==> src/rtl/uart_tx_fifo.sv <==
// uart_tx_fifo: byte FIFO in front of a UART transmitter, launching one byte per transmit.
// Latency: a byte pushed into an empty, idle FIFO launches on the following clk edge.
// Backpressure: pushes to a full FIFO are dropped and flagged in sticky 'overflow'.
//
// Ports:
//   clk, reset            - rising-edge clock, asynchronous active-high reset
//   wr_en, wr_data        - push request and byte
//   flush, clr_ovf        - synchronous FIFO clear, overflow flag clear
//   full, empty, count    - registered occupancy status
//   overflow              - sticky flag, set when a push is dropped
//   tx_start, tx_data     - one-cycle launch pulse and the launched byte (held)
//   tx_busy, tx_done      - transmitter busy level and completion pulse
module uart_tx_fifo #(
  parameter int DEPTH = 16,
  parameter int AW    = 4
) (
  input  logic          clk,
  input  logic          reset,
  input  logic          wr_en,
  input  logic [7:0]    wr_data,
  input  logic          flush,
  input  logic          clr_ovf,
  output logic          full,
  output logic          empty,
  output logic [AW:0]   count,
  output logic          overflow,
  output logic          tx_start,
  output logic [7:0]    tx_data,
  input  logic          tx_busy,
  input  logic          tx_done
);

  typedef enum logic [1:0] {IDLE, WAIT_BUSY, WAIT_DONE} state_t;

  localparam logic [AW:0] DEPTH_C = (AW+1)'(DEPTH);

  state_t      state;
  logic [7:0]  mem [DEPTH];
  // Pointers carry one extra bit so that wptr - rptr distinguishes full from empty.
  logic [AW:0] wptr, rptr;
  logic [AW:0] wptr_nxt, rptr_nxt, count_nxt;
  logic        push, drop, launch;

  // Flush swallows any push on its edge and blocks a launch on that edge.
  assign push   = wr_en && !full && !flush;
  assign drop   = wr_en &&  full && !flush;
  assign launch = (state == IDLE) && !empty && !tx_busy && !flush;

  always_comb begin
    wptr_nxt  = wptr + (AW+1)'(push);
    rptr_nxt  = rptr + (AW+1)'(launch);
    if (flush) begin
      wptr_nxt = '0;
      rptr_nxt = '0;
    end
    count_nxt = wptr_nxt - rptr_nxt;
  end

  // Storage is deliberately left out of reset.
  always_ff @(posedge clk) begin
    if (push && !reset)
      mem[wptr[AW-1:0]] <= wr_data;
  end

  always_ff @(posedge clk or posedge reset) begin
    if (reset) begin
      state    <= IDLE;
      wptr     <= '0;
      rptr     <= '0;
      count    <= '0;
      full     <= 1'b0;
      empty    <= 1'b1;
      overflow <= 1'b0;
      tx_start <= 1'b0;
      tx_data  <= 8'h00;
    end else begin
      wptr  <= wptr_nxt;
      rptr  <= rptr_nxt;
      count <= count_nxt;
      full  <= (count_nxt == DEPTH_C);
      empty <= (count_nxt == '0);

      // A new drop wins over a clear on the same edge.
      if (drop)
        overflow <= 1'b1;
      else if (clr_ovf)
        overflow <= 1'b0;

      tx_start <= launch;
      if (launch)
        tx_data <= mem[rptr[AW-1:0]];

      // Flush leaves the FSM alone so an in-flight byte runs to completion.
      case (state)
        IDLE:      if (launch)  state <= WAIT_BUSY;
        WAIT_BUSY: if (tx_busy) state <= WAIT_DONE;
        WAIT_DONE: if (tx_done) state <= IDLE;
        default:                state <= IDLE;
      endcase
    end
  end

endmodule
==> config.mk <==
export PLATFORM = ihp-sg13g2
export DESIGN_NAME = uart_tx_fifo
export DESIGN_NICKNAME = d
export VERILOG_FILES = /design/src/rtl/uart_tx_fifo.sv
export SDC_FILE = /design/constraint.sdc
export NUM_CORES = 1
export LEC_CHECK = 0
export BUFFER_PORTS_ARGS = -buffer_cell sg13g2_buf_2
export CAP_MARGIN = 30
export CORE_UTILIZATION = 33
export CTS_BUF_LIST = sg13g2_buf_8 sg13g2_buf_16
export DETAILED_ROUTE_END_ITERATION = 16
export PLACE_DENSITY = 0.49
export SLEW_MARGIN = 0
export SYNTH_ARGS = -nofsm -noshare
export SYNTH_HDL_FRONTEND = slang
export SYNTH_SLANG_ARGS = --single-unit
==> constraint.sdc <==
create_clock -name clk -period 1.5 [get_ports clk]
set_input_delay 0.15 -clock clk [delete_from_list [all_inputs] [get_ports clk]]
set_output_delay 0.15 -clock clk [all_outputs]
set_load 0.02 [all_outputs]
==> impl_metrics.env, run 1 <==
export IMPL_outcome="complete, but fails checks"
export IMPL_violations="fanout limit, setup timing"
export IMPL_finish_utilization=0.4245
export IMPL_worstSetupPathType="in -> reg"
export IMPL_synth_ff_type="dfrbpq_1"
export IMPL_vias=4874
export IMPL_numPortBuffers=31
export IMPL_stdcell_count=844
export IMPL_routedWlPerCell_um=30.66
export IMPL_synthesis_area_sq_um=13720
export IMPL_switchingPower_mw=1.995
export IMPL_cellLeakagePower_nw=1583
export IMPL_crit_required_ns=1.76
export IMPL_drtAntennaViolNets=0
export IMPL_rsz0062_at_grt="yes"
export IMPL_finalCritPeriodShare=1.034
export IMPL_grt_max_degree=17
export IMPL_post_route_drc_count=0
export IMPL_avgSynthCellArea_sq_um=25.23
export IMPL_clkLatencyLatePin_ns=0.37
export IMPL_synthTopCellsByCount="157 x dfrbpq_1, 138 x mux2_1, 43 x buf_1"
export IMPL_switching_share=0.1681
export IMPL_syn_inst=544
export IMPL_critical_path_arrival_ns=1.81
export IMPL_cts_max_level=5
export IMPL_cts_tree="done"
export IMPL_final_min_clock_period_ns=1.551
export IMPL_critPathLaunchType="primary input"
export IMPL_cts_sinks=157
export IMPL_final_hold_viol_count=0
export IMPL_slew_headroom=0.8476
export IMPL_synth_largest_area_cell="dfrbpq_1"
export IMPL_power_frac_comb=0.081
export IMPL_antenna_found_initial=0
export IMPL_timing_fmax_mhz=644.9
export IMPL_ys_ff_latch=157
export IMPL_drt_iter0_markers=211
export IMPL_netlist_area_leader_share=0.5604
export IMPL_ys_seq_area_frac=0.5604
export IMPL_grt_overflow=0
export IMPL_ys_types=34
export IMPL_p_int_mw=9.868
export IMPL_setup_violations_final=2
export IMPL_dp_hpwl_um=18530
export IMPL_nWellTaps=0
export IMPL_clk_pin_slew_ns=0.03
export IMPL_end_kind="register"
export IMPL_reg2reg_depth=9
export IMPL_seqPwrFrac=0.532
export IMPL_synth_area_top_cells="dfrbpq_1 56%, mux2_1 18%, mux4_1 11%, buf_1 2.3%, nand2_1 1.1%"
export IMPL_wl_um=25870
export IMPL_areaGrowthSynthToFinish_pct=26.11
export IMPL_r2r_setup_slack_ns=-0.04
export IMPL_viasPerCell=5.775
export IMPL_min_delay_path_class="in -> reg"
export IMPL_dr_pass1_iters=4
export IMPL_clockBufferDepth=3
export IMPL_grt_pass1_vias=5519
export IMPL_cts_root_buf="buf_8"
export IMPL_post_place_cells=772
export IMPL_start_util=0.3366
export IMPL_preCtsSetupSlack_ns=-0.09075
export IMPL_place_congestion=0.4656
export IMPL_die_height_um=238.9
export IMPL_filler_cell_count=2377
export IMPL_die_w_um=238.9
export IMPL_grt_util_all_layers=0.06178
export IMPL_p_per_area_nw_per_um2=685.5
export IMPL_hold_depth=2
export IMPL_fp_row_count=53
export IMPL_pwr_share_clk=0.387
export IMPL_setup_ws_ns=-0.05061
export IMPL_grt_pass1_wl_um=39570
export IMPL_crit_path_max_fanout=4
export IMPL_floorplan_core_area_sq_um=40770
export IMPL_final_setup_skew_ns=0.005886
export IMPL_drive_gt1_frac=0.1552
export IMPL_pin_count=32
export IMPL_worst_slew_pin_slew_ns=0.3822
export IMPL_synth_most_common_cell="dfrbpq_1"
export IMPL_max_vdd_ir_drop_uv=7954
export IMPL_cts_buffers=49
export IMPL_nNetsFinal=858
export IMPL_finalMaxSlewViolations=0
export IMPL_yosysWarnings=1
export IMPL_n_antenna_cell=0
export IMPL_drv_fanout=1
export IMPL_cap_violations=0
export IMPL_die_area_sq_um=57090
## layout by cell type (no fill, tap or decap), drive strengths merged
cell and count:
a21o 3, a21oi 13, a221oi 4, and2 6
buf 215, dfrbpq 157, dlygate4sd3 10, inv 13
mux2 140, mux4 40, nand2 23, nand2b 8
nand3 8, nand3b 4, nand4 5, nor2 18
nor2b 7, nor3 6, nor4 3, o21ai 11
or2 5, or3 1, tiehi 128, xnor2 10
xor2 6
## sequential cells by signal (all words and copies together), names as in the netlist
name,count
rptr,5
empty,1
full,1
overflow,1
tx_data,8
state,2
tx_start,1
mem,128
wptr,5
count,5
## metal layers
layer,wire (um),up-vias,track usage
Metal2,13390,2250,0.1450
Metal1,-,2588,-
Metal3,12300,36,0.1058
Metal5,0,-,0
Metal4,189,0,0
## cell families after synthesis
family	after synthesis	synth area share
DFF	157	0.5604
other	1	0.0005288
muxes	180	0.2964
and+or+nand+nor	94	0.06121
buffers and inverters	65	0.04125
AOI/OAI and AO/OA	31	0.02327
xor gates and xnor gates	16	0.01692
## repair_timing
action                                  4_1_cts  5_1_grt
endpoints found under the hold margin        16        2
setup buffers                                 2        8
hold buffers                                  9        1
gates resized for setup                       6        8
endpoints found under the setup margin        3       27
pin swaps                                     7        7
## area by class of cell
type	instances	area, sq um	area share
flip-flops and latches	157	7695	0.4446
multi-input cells	321	5479	0.3166
repair buffers	176	1622	0.09372
clock buffers	49	1504	0.08691
tie cells	128	929.0	0.05367
inverters	10	61.69	0.003564
clock inverters	3	16.33	0.0009435
## stage by stage
stage	instance area, sq um	setup TNS (ns)	total power, mW	hold slack, ns
after floorplan	14650	0	6.966	0.2081
after global placement	15500	-0.4328	7.293	0.2835
after detailed placement	15500	-0.2478	7.305	0.2942
after CTS	17210	0	11.94	0.001973
after global routing	17310	-0.3509	12.26	0.003094
final	17310	-0.06668	11.86	0.02268
## path summary, 6_finish.rpt
| check | startpoint | to |
|---|---|---|
| worst max-delay path | tx_busy | full$_DFF_PP0_ |
| worst min-delay path | wr_data[3] | mem[13][3]$_DFFE_PP_ |
| worst max register to register | state[0]$_DFFE_PP0P_ | full$_DFF_PP0_ |
| worst min register to register | overflow$_DFFE_PP0P_ | overflow$_DFFE_PP0P_ |
| max in group asynchronous | reset | tx_data[4]$_DFFE_PP0P_ |
| min in group asynchronous | reset | wptr[3]$_DFF_PP0_ |
## power by group through the flow
stage	combinational (mW)	sequential, mW	clock, mW
finish	0.964	6.31	4.59
global route	1.06	6.33	4.87
CTS	0.974	6.31	4.66
detailed placement	0.947	6.36	0
global placement	0.943	6.35	0
floorplan	0.586	6.38	0
## critical path, cell delays in order
cell	delay, ns
dlygate4sd3_1	0.36
buf_2	0.08
nor3_2	0.15
nand2_2	0.12
buf_1	0.13
nor3_1	0.15
o21ai_1	0.09
a221oi_1	0.16
o21ai_1	0.13
a221oi_1	0.18
and2_1	0.12
No activity file was read; power rests on OpenSTA's default activity.
==> inputs of run 2 (changes only) <==
- ABC_AREA: unset -> 1
==> run 2 against run 1 <==
The flow finishes with violations (fanout limit). Synthesized area decreased by 0.77%. Largest cell class unchanged. Highest routed layer unchanged. Sequential share of layout area increased by 0.57 points. Final area decreased by 1.3%.
==> impl_metrics.env, run 2 <==
export IMPL_outcome="complete, but fails checks"
export IMPL_violations="fanout limit"
export IMPL_dr_wl_metal3_um=12000
export IMPL_ys_seq_area_frac=0.5647
export IMPL_antenna_found_initial=0
export IMPL_cts_tree="done"
export IMPL_yosysWarnings=1
export IMPL_netlist_area_leader_share=0.5647
export IMPL_grt_util_all_layers=0.06234
export IMPL_die_height_um=238.2
export IMPL_post_place_cells=1078
export IMPL_drv_fanout=1
export IMPL_nNetsFinal=1157
export IMPL_wl_metal2_um=13640
export IMPL_final_hold_viol_count=0
export IMPL_clockBufferDepth=3
export IMPL_areaGrowthSynthToFinish_pct=25.41
export IMPL_end_kind="register"
export IMPL_cts_max_level=5
export IMPL_vias=6226
export IMPL_hp_start="wr_data[2]"
export IMPL_drive_gt1_frac=0.1286
export IMPL_start_util=0.3356
export IMPL_fp_row_count=53
export IMPL_synth_largest_area_cell="dfrbpq_1"
export IMPL_ys_ff_latch=157
export IMPL_die_area_sq_um=56720
export IMPL_worst_path_largest_cell_delay_ns=0.36
export IMPL_die_w_um=238.2
export IMPL_finish_utilization=0.4209
export IMPL_finalMaxSlewViolations=0
export IMPL_drtAntennaViolNets=0
export IMPL_final_cell_mix="173 x o21ai_1, 157 x dfrbpq_1, 148 x nand2_1"
export IMPL_pin_count=32
export IMPL_path_delay_family="simple AND/OR/NAND/NOR gates"
export IMPL_n_antenna_cell=0
export IMPL_critPathLaunchType="primary input"
export IMPL_synthesis_area_sq_um=13620
export IMPL_floorplan_core_area_sq_um=40580
export IMPL_setup_tns_ns=0
export IMPL_reg2reg_from="empty$_DFF_PP1_"
export IMPL_drt_iter0_markers=249
export IMPL_grt_pass1_wl_um=41470
export IMPL_viasPerCell=5.447
export IMPL_cts_buffers=49
export IMPL_finalCritPeriodShare=0.9730
export IMPL_synth_area_top_cells="dfrbpq_1 56%, o21ai_1 12%, nand2_1 8.0%, nand3_1 6.4%, nand2b_1 3.9%"
export IMPL_worstSetupPathType="in -> reg"
export IMPL_largest_reg_flops=128
export IMPL_slew_headroom=0.8597
export IMPL_grt_pass1_vias=6353
export IMPL_dr_pass1_iters=4
export IMPL_setup_violations_final=0
export IMPL_crit_required_ns=1.75
export IMPL_cap_violations=0
export IMPL_clkLatencyLatePin_ns=0.37
export IMPL_numPortBuffers=31
export IMPL_grt_max_degree=17
export IMPL_layout_commonest_cell="o21ai_1"
export IMPL_dpl_cell_area_sq_um=15360
export IMPL_worst_slew_pin_slew_ns=0.3518
export IMPL_max_vdd_ir_drop_uv=13390
export IMPL_worstSetupStartpoint="tx_busy"
export IMPL_clk_pin_slew_ns=0.03
export IMPL_routedWlPerCell_um=23.30
export IMPL_path_common_cell="nand2_2"
export IMPL_crit_path_max_fanout=3
export IMPL_final_min_clock_period_ns=1.459
export IMPL_design_area_sq_um=17080
export IMPL_place_congestion=0.4548
export IMPL_crit_path_cell_trace="dlygate4sd3_1, buf_2, nor3_2, nand2_2, nor2_2, nand4_1, xnor2_1, nand2_2, o21ai_1, nand3_1, nand2_2, nand2_1"
export IMPL_timing_fmax_mhz=685.2
export IMPL_post_route_drc_count=0
export IMPL_rsz0062_at_grt="yes"
export IMPL_synth_most_common_cell="o21ai_1"
export IMPL_cts_sinks=157
export IMPL_synthTopCellsByCount="173 x o21ai_1, 157 x dfrbpq_1, 150 x nand2_1"
export IMPL_p_per_area_nw_per_um2=687.5
export IMPL_wl_um=26630
export IMPL_stdcell_count=1143
export IMPL_cellLeakagePower_nw=1551
export IMPL_avgSynthCellArea_sq_um=15.69
export IMPL_final_setup_skew_ns=0.006843
export IMPL_cts_root_buf="buf_8"
export IMPL_nWellTaps=0
export IMPL_metal4WireLength_um=996
export IMPL_min_delay_path_class="in -> reg"
export IMPL_syn_inst=868
export IMPL_grt_overflow=0
export IMPL_dp_hpwl_um=20160
export IMPL_critPathBufInv=2
export IMPL_synth_ff_type="dfrbpq_1"
export IMPL_cp_slowest_cell="dlygate4sd3_1"
export IMPL_ys_types=26
export IMPL_critical_path_arrival_ns=1.71
[run 2: cell types whose count changed after synthesis, sizes merged, moves of 8 or more]
| cell | change |
|---|---|
| a21oi | +32 |
| buf | +12 |
| inv | +57 |
| mux2 | -140 |
| mux4 | -40 |
| nand2 | +137 |
| nand2b | +51 |
| nand3 | +88 |
| o21ai | +162 |
| xnor2 | -8 |
[run 2: path summary, 6_finish.rpt]
check	end	depth (start not counted)	slack, ns
worst max register to register	empty$_DFF_PP1_	11	0.04
max in group asynchronous	rptr[2]$_DFF_PP0_	3	0.99
min in group asynchronous	wptr[3]$_DFF_PP0_	2	0.19
worst min-delay path	mem[5][2]$_DFFE_PP_	3	0.08
worst min register to register	mem[2][7]$_DFFE_PP_	2	0.28
worst max-delay path	empty$_DFF_PP1_	12	0.04
[run 2: power breakdown]
| group | internal (mW) | switching, mW |
|---|---|---|
| clock | 3.16 | 1.41 |
| sequential | 6.11 | 0.100 |
| combinational | 0.390 | 0.564 |
| total | 9.67 | 2.08 |
[run 2: kinds of logic after synthesis]
kind of cell / count (synthesis) / share of synthesized area
other: 1 / 0.0005329
and+or+nand+nor: 345 / 0.2122
buffers and inverters: 134 / 0.06395
AOI/OAI and AO/OA: 226 / 0.1532
DFF: 157 / 0.5647
xor gates and xnor gates: 5 / 0.005329
[run 2: timing repair]
action | in CTS | in global routing
gates resized for setup | 0 | 16
setup buffers | 0 | 7
endpoints found under the setup margin | 0 | 8
hold endpoints to repair | 4 | 0
hold buffers | 6 | 0
[run 2: per-layer routing]
| metal | share of wire | vias up | GRT usage |
|---|---|---|---|
| Metal1 | - | 3399 | - |
| Metal5 | 0 | - | 0 |
| Metal2 | 0.51 | 2751 | 0.1520 |
| Metal4 | 0.037 | 0 | 0 |
| Metal3 | 0.45 | 76 | 0.1023 |
[run 2: final cells by class]
type	instances	area [sq um]
tie cells	128	929.0
clock buffers	49	1504
flip-flops and latches	157	7691
clock inverters	3	16.33
repair buffers	163	1479
multi-input cells	576	5091
inverters	67	368.3
fillers	2528	23500
[run 2: tightest hold or removal path, cell delays in order]
cell and delay [ns]:
buf_2 0.06, inv_1 0.12, o21ai_1 0.09
[run 2: stage by stage]
stage	setup slack [ns]	hold WS (ns)	total power [mW]
2_1_floorplan	0.1509	0.2238	6.825
3_3_place_gp	0.02230	0.2755	7.186
3_5_place_dp	-0.02930	0.2791	7.191
4_1_cts	0.02312	0.05423	11.81
5_1_grt	-0.08886	0.06705	12.17
6_report	0.04057	0.07975	11.74
==> inputs of run 3 (changes only) <==
- ABC_AREA: 1 -> unset
- RECOVER_POWER: unset -> 25
==> run 3 against run 2 <==
Critical path depth is 1 lower. Global-route usage is 0.055 points lower. Sequential share of layout area fell by 0.56 points. Setup slack got worse by 0.091 ns. The run ends with fanout limit, setup timing unresolved.
==> impl_metrics.env, run 3 (synthesis results as in run 1) <==
export IMPL_drive_gt1_frac=0.1528
export IMPL_die_w_um=238.9
export IMPL_start_util=0.3366
export IMPL_crit_path_cell_trace="dlygate4sd3_1, buf_2, nor3_2, nand2_2, buf_1, nor3_1, o21ai_1, a221oi_1, o21ai_1, a221oi_1, and2_1"
export IMPL_antenna_found_initial=0
export IMPL_cts_root_buf="buf_8"
export IMPL_pin_count=32
export IMPL_final_cell_mix="155 x dfrbpq_1, 138 x mux2_1, 128 x tiehi"
export IMPL_cts_buffers=49
export IMPL_floorplan_core_area_sq_um=40770
export IMPL_pwr_share_clk=0.387
export IMPL_max_vdd_ir_drop_uv=7953
export IMPL_end_kind="register"
export IMPL_rsz0062_at_grt="yes"
export IMPL_grt_pass1_wl_um=39570
export IMPL_cts_tree="done"
export IMPL_wl_um=25870
export IMPL_cts_sinks=157
export IMPL_finalMaxSlewViolations=0
export IMPL_clk_pin_slew_ns=0.03
export IMPL_layout_commonest_cell="dfrbpq_1"
export IMPL_routedWlPerCell_um=30.66
export IMPL_grt_pass1_vias=5519
export IMPL_dr_pass1_iters=4
export IMPL_power_frac_comb=0.081
export IMPL_drtAntennaViolNets=0
export IMPL_switchingPower_mw=1.995
export IMPL_worst_slew_pin_slew_ns=0.3822
export IMPL_grt_util_all_layers=0.06178
export IMPL_largest_reg_flops=128
export IMPL_final_min_clock_period_ns=1.551
export IMPL_grt_max_degree=17
export IMPL_timing_fmax_mhz=644.9
export IMPL_seqPwrFrac=0.532
export IMPL_dpl_cell_area_sq_um=15500
export IMPL_switching_share=0.1681
export IMPL_violations="fanout limit, setup timing"
export IMPL_vias=4874
export IMPL_viasPerCell=5.775
export IMPL_fp_row_count=53
export IMPL_crit_required_ns=1.76
export IMPL_finalCritPeriodShare=1.034
export IMPL_outcome="complete, but fails checks"
export IMPL_nNetsFinal=858
export IMPL_grt_overflow=0
export IMPL_setup_tns_ns=-0.06668
export IMPL_numPortBuffers=31
export IMPL_critical_path_arrival_ns=1.81
export IMPL_min_delay_path_class="in -> reg"
export IMPL_finish_utilization=0.4244
export IMPL_critPathLaunchType="primary input"
export IMPL_cellLeakagePower_nw=1583
export IMPL_final_hold_viol_count=0
export IMPL_final_setup_skew_ns=0.005886
export IMPL_worstSetupPathType="in -> reg"
export IMPL_slew_headroom=0.8476
export IMPL_areaGrowthSynthToFinish_pct=26.08
export IMPL_setup_violations_final=2
export IMPL_die_area_sq_um=57090
export IMPL_setup_ws_ns=-0.05061
export IMPL_design_area_sq_um=17300
export IMPL_cp_slowest_cell="dlygate4sd3_1"
export IMPL_dp_hpwl_um=18530
export IMPL_nWellTaps=0
export IMPL_post_route_drc_count=0
export IMPL_clockBufferDepth=3
export IMPL_place_congestion=0.4656
export IMPL_die_height_um=238.9
export IMPL_drt_iter0_markers=211
export IMPL_worst_path_largest_cell_delay_ns=0.36
export IMPL_drv_fanout=1
export IMPL_cts_max_level=5
export IMPL_crit_path_max_fanout=4
export IMPL_n_antenna_cell=0
export IMPL_cap_violations=0
export IMPL_p_int_mw=9.868
export IMPL_p_per_area_nw_per_um2=685.6
export IMPL_clkLatencyLatePin_ns=0.37
[run 3: cell count changes in the layout (fill, tap and decap cells not counted), moves of 9 or more]
cell	change
mux2_1	+138
buf_1	+11
nor2_1	+10
nand2_2	-10
inv_1	-56
nand3_1	-88
nor2_2	-9
nand2b_1	-51
a21oi_1	-33
o21ai_1	-162
mux4_1	+40
nand2_1	-127
[run 3: area by class of cell]
| cell class | instances | area [sq um] |
|---|---|---|
| fill | 2376 | 23470 |
| clock buffer | 49 | 1504 |
| multi-input combinational | 321 | 5479 |
| sequential | 157 | 7695 |
| tie | 128 | 929.0 |
| inverter | 10 | 59.88 |
| clock inverter | 3 | 16.33 |
| timing repair buffer | 176 | 1620 |
[run 3: power by group through the flow]
stage          clock network (mW)  registers, mW  logic [mW]
6_report                     4.59           6.31       0.963
5_1_grt                      4.87           6.33        1.06
4_1_cts                      4.66           6.31       0.974
3_5_place_dp                    0           6.36       0.947
3_3_place_gp                    0           6.35       0.943
2_1_floorplan                   0           6.38       0.586
[run 3: timing repair]
item,in CTS,in global routing
endpoints found under the setup margin,3,27
gates resized for setup,6,8
setup buffers,2,8
hold buffers,9,1
pin swaps,7,7
cloned,0,0
hold endpoints to repair,16,2
[run 3: worst paths after layout]
path                                 startpoint                endpoint  slack, ns  cells after the start
setup / recovery                        tx_busy          full$_DFF_PP0_      -0.05                     11
hold reg to reg            overflow$_DFFE_PP0P_    overflow$_DFFE_PP0P_       0.30                      2
hold / removal                       wr_data[3]    mem[13][3]$_DFFE_PP_       0.02                      2
max in group asynchronous                 reset  tx_data[4]$_DFFE_PP0P_       0.49                      5
setup reg to reg           state[0]$_DFFE_PP0P_          full$_DFF_PP0_      -0.04                      9
min in group asynchronous                 reset       wptr[3]$_DFF_PP0_       0.45                      3
[run 3: per-stage QoR]
step / std cells / power (mW) / setup WS, ns / hold WS [ns]
2_1_floorplan: 671 / 6.966 / 0.04024 / 0.2081
3_3_place_gp: 772 / 7.293 / -0.1375 / 0.2835
5_1_grt: 844 / 12.26 / -0.1331 / 0.003094
3_5_place_dp: 772 / 7.305 / -0.09075 / 0.2942
4_1_cts: 835 / 11.94 / 0.004163 / 0.001973
6_report: 844 / 11.86 / -0.05061 / 0.02268
[run 3: critical path: cells and delay by family]
family	cells	cell delay [ns]
simple gates	4	0.54
compound gates	4	0.56
buf+inv	3	0.57
[run 3: metal layers]
metal	vias to the layer above	GRT usage	wire length, um
Metal2	2250	0.1450	13390
Metal1	2588	-	-
Metal4	0	0	189
Metal5	-	0	0
Metal3	36	0.1058	12300
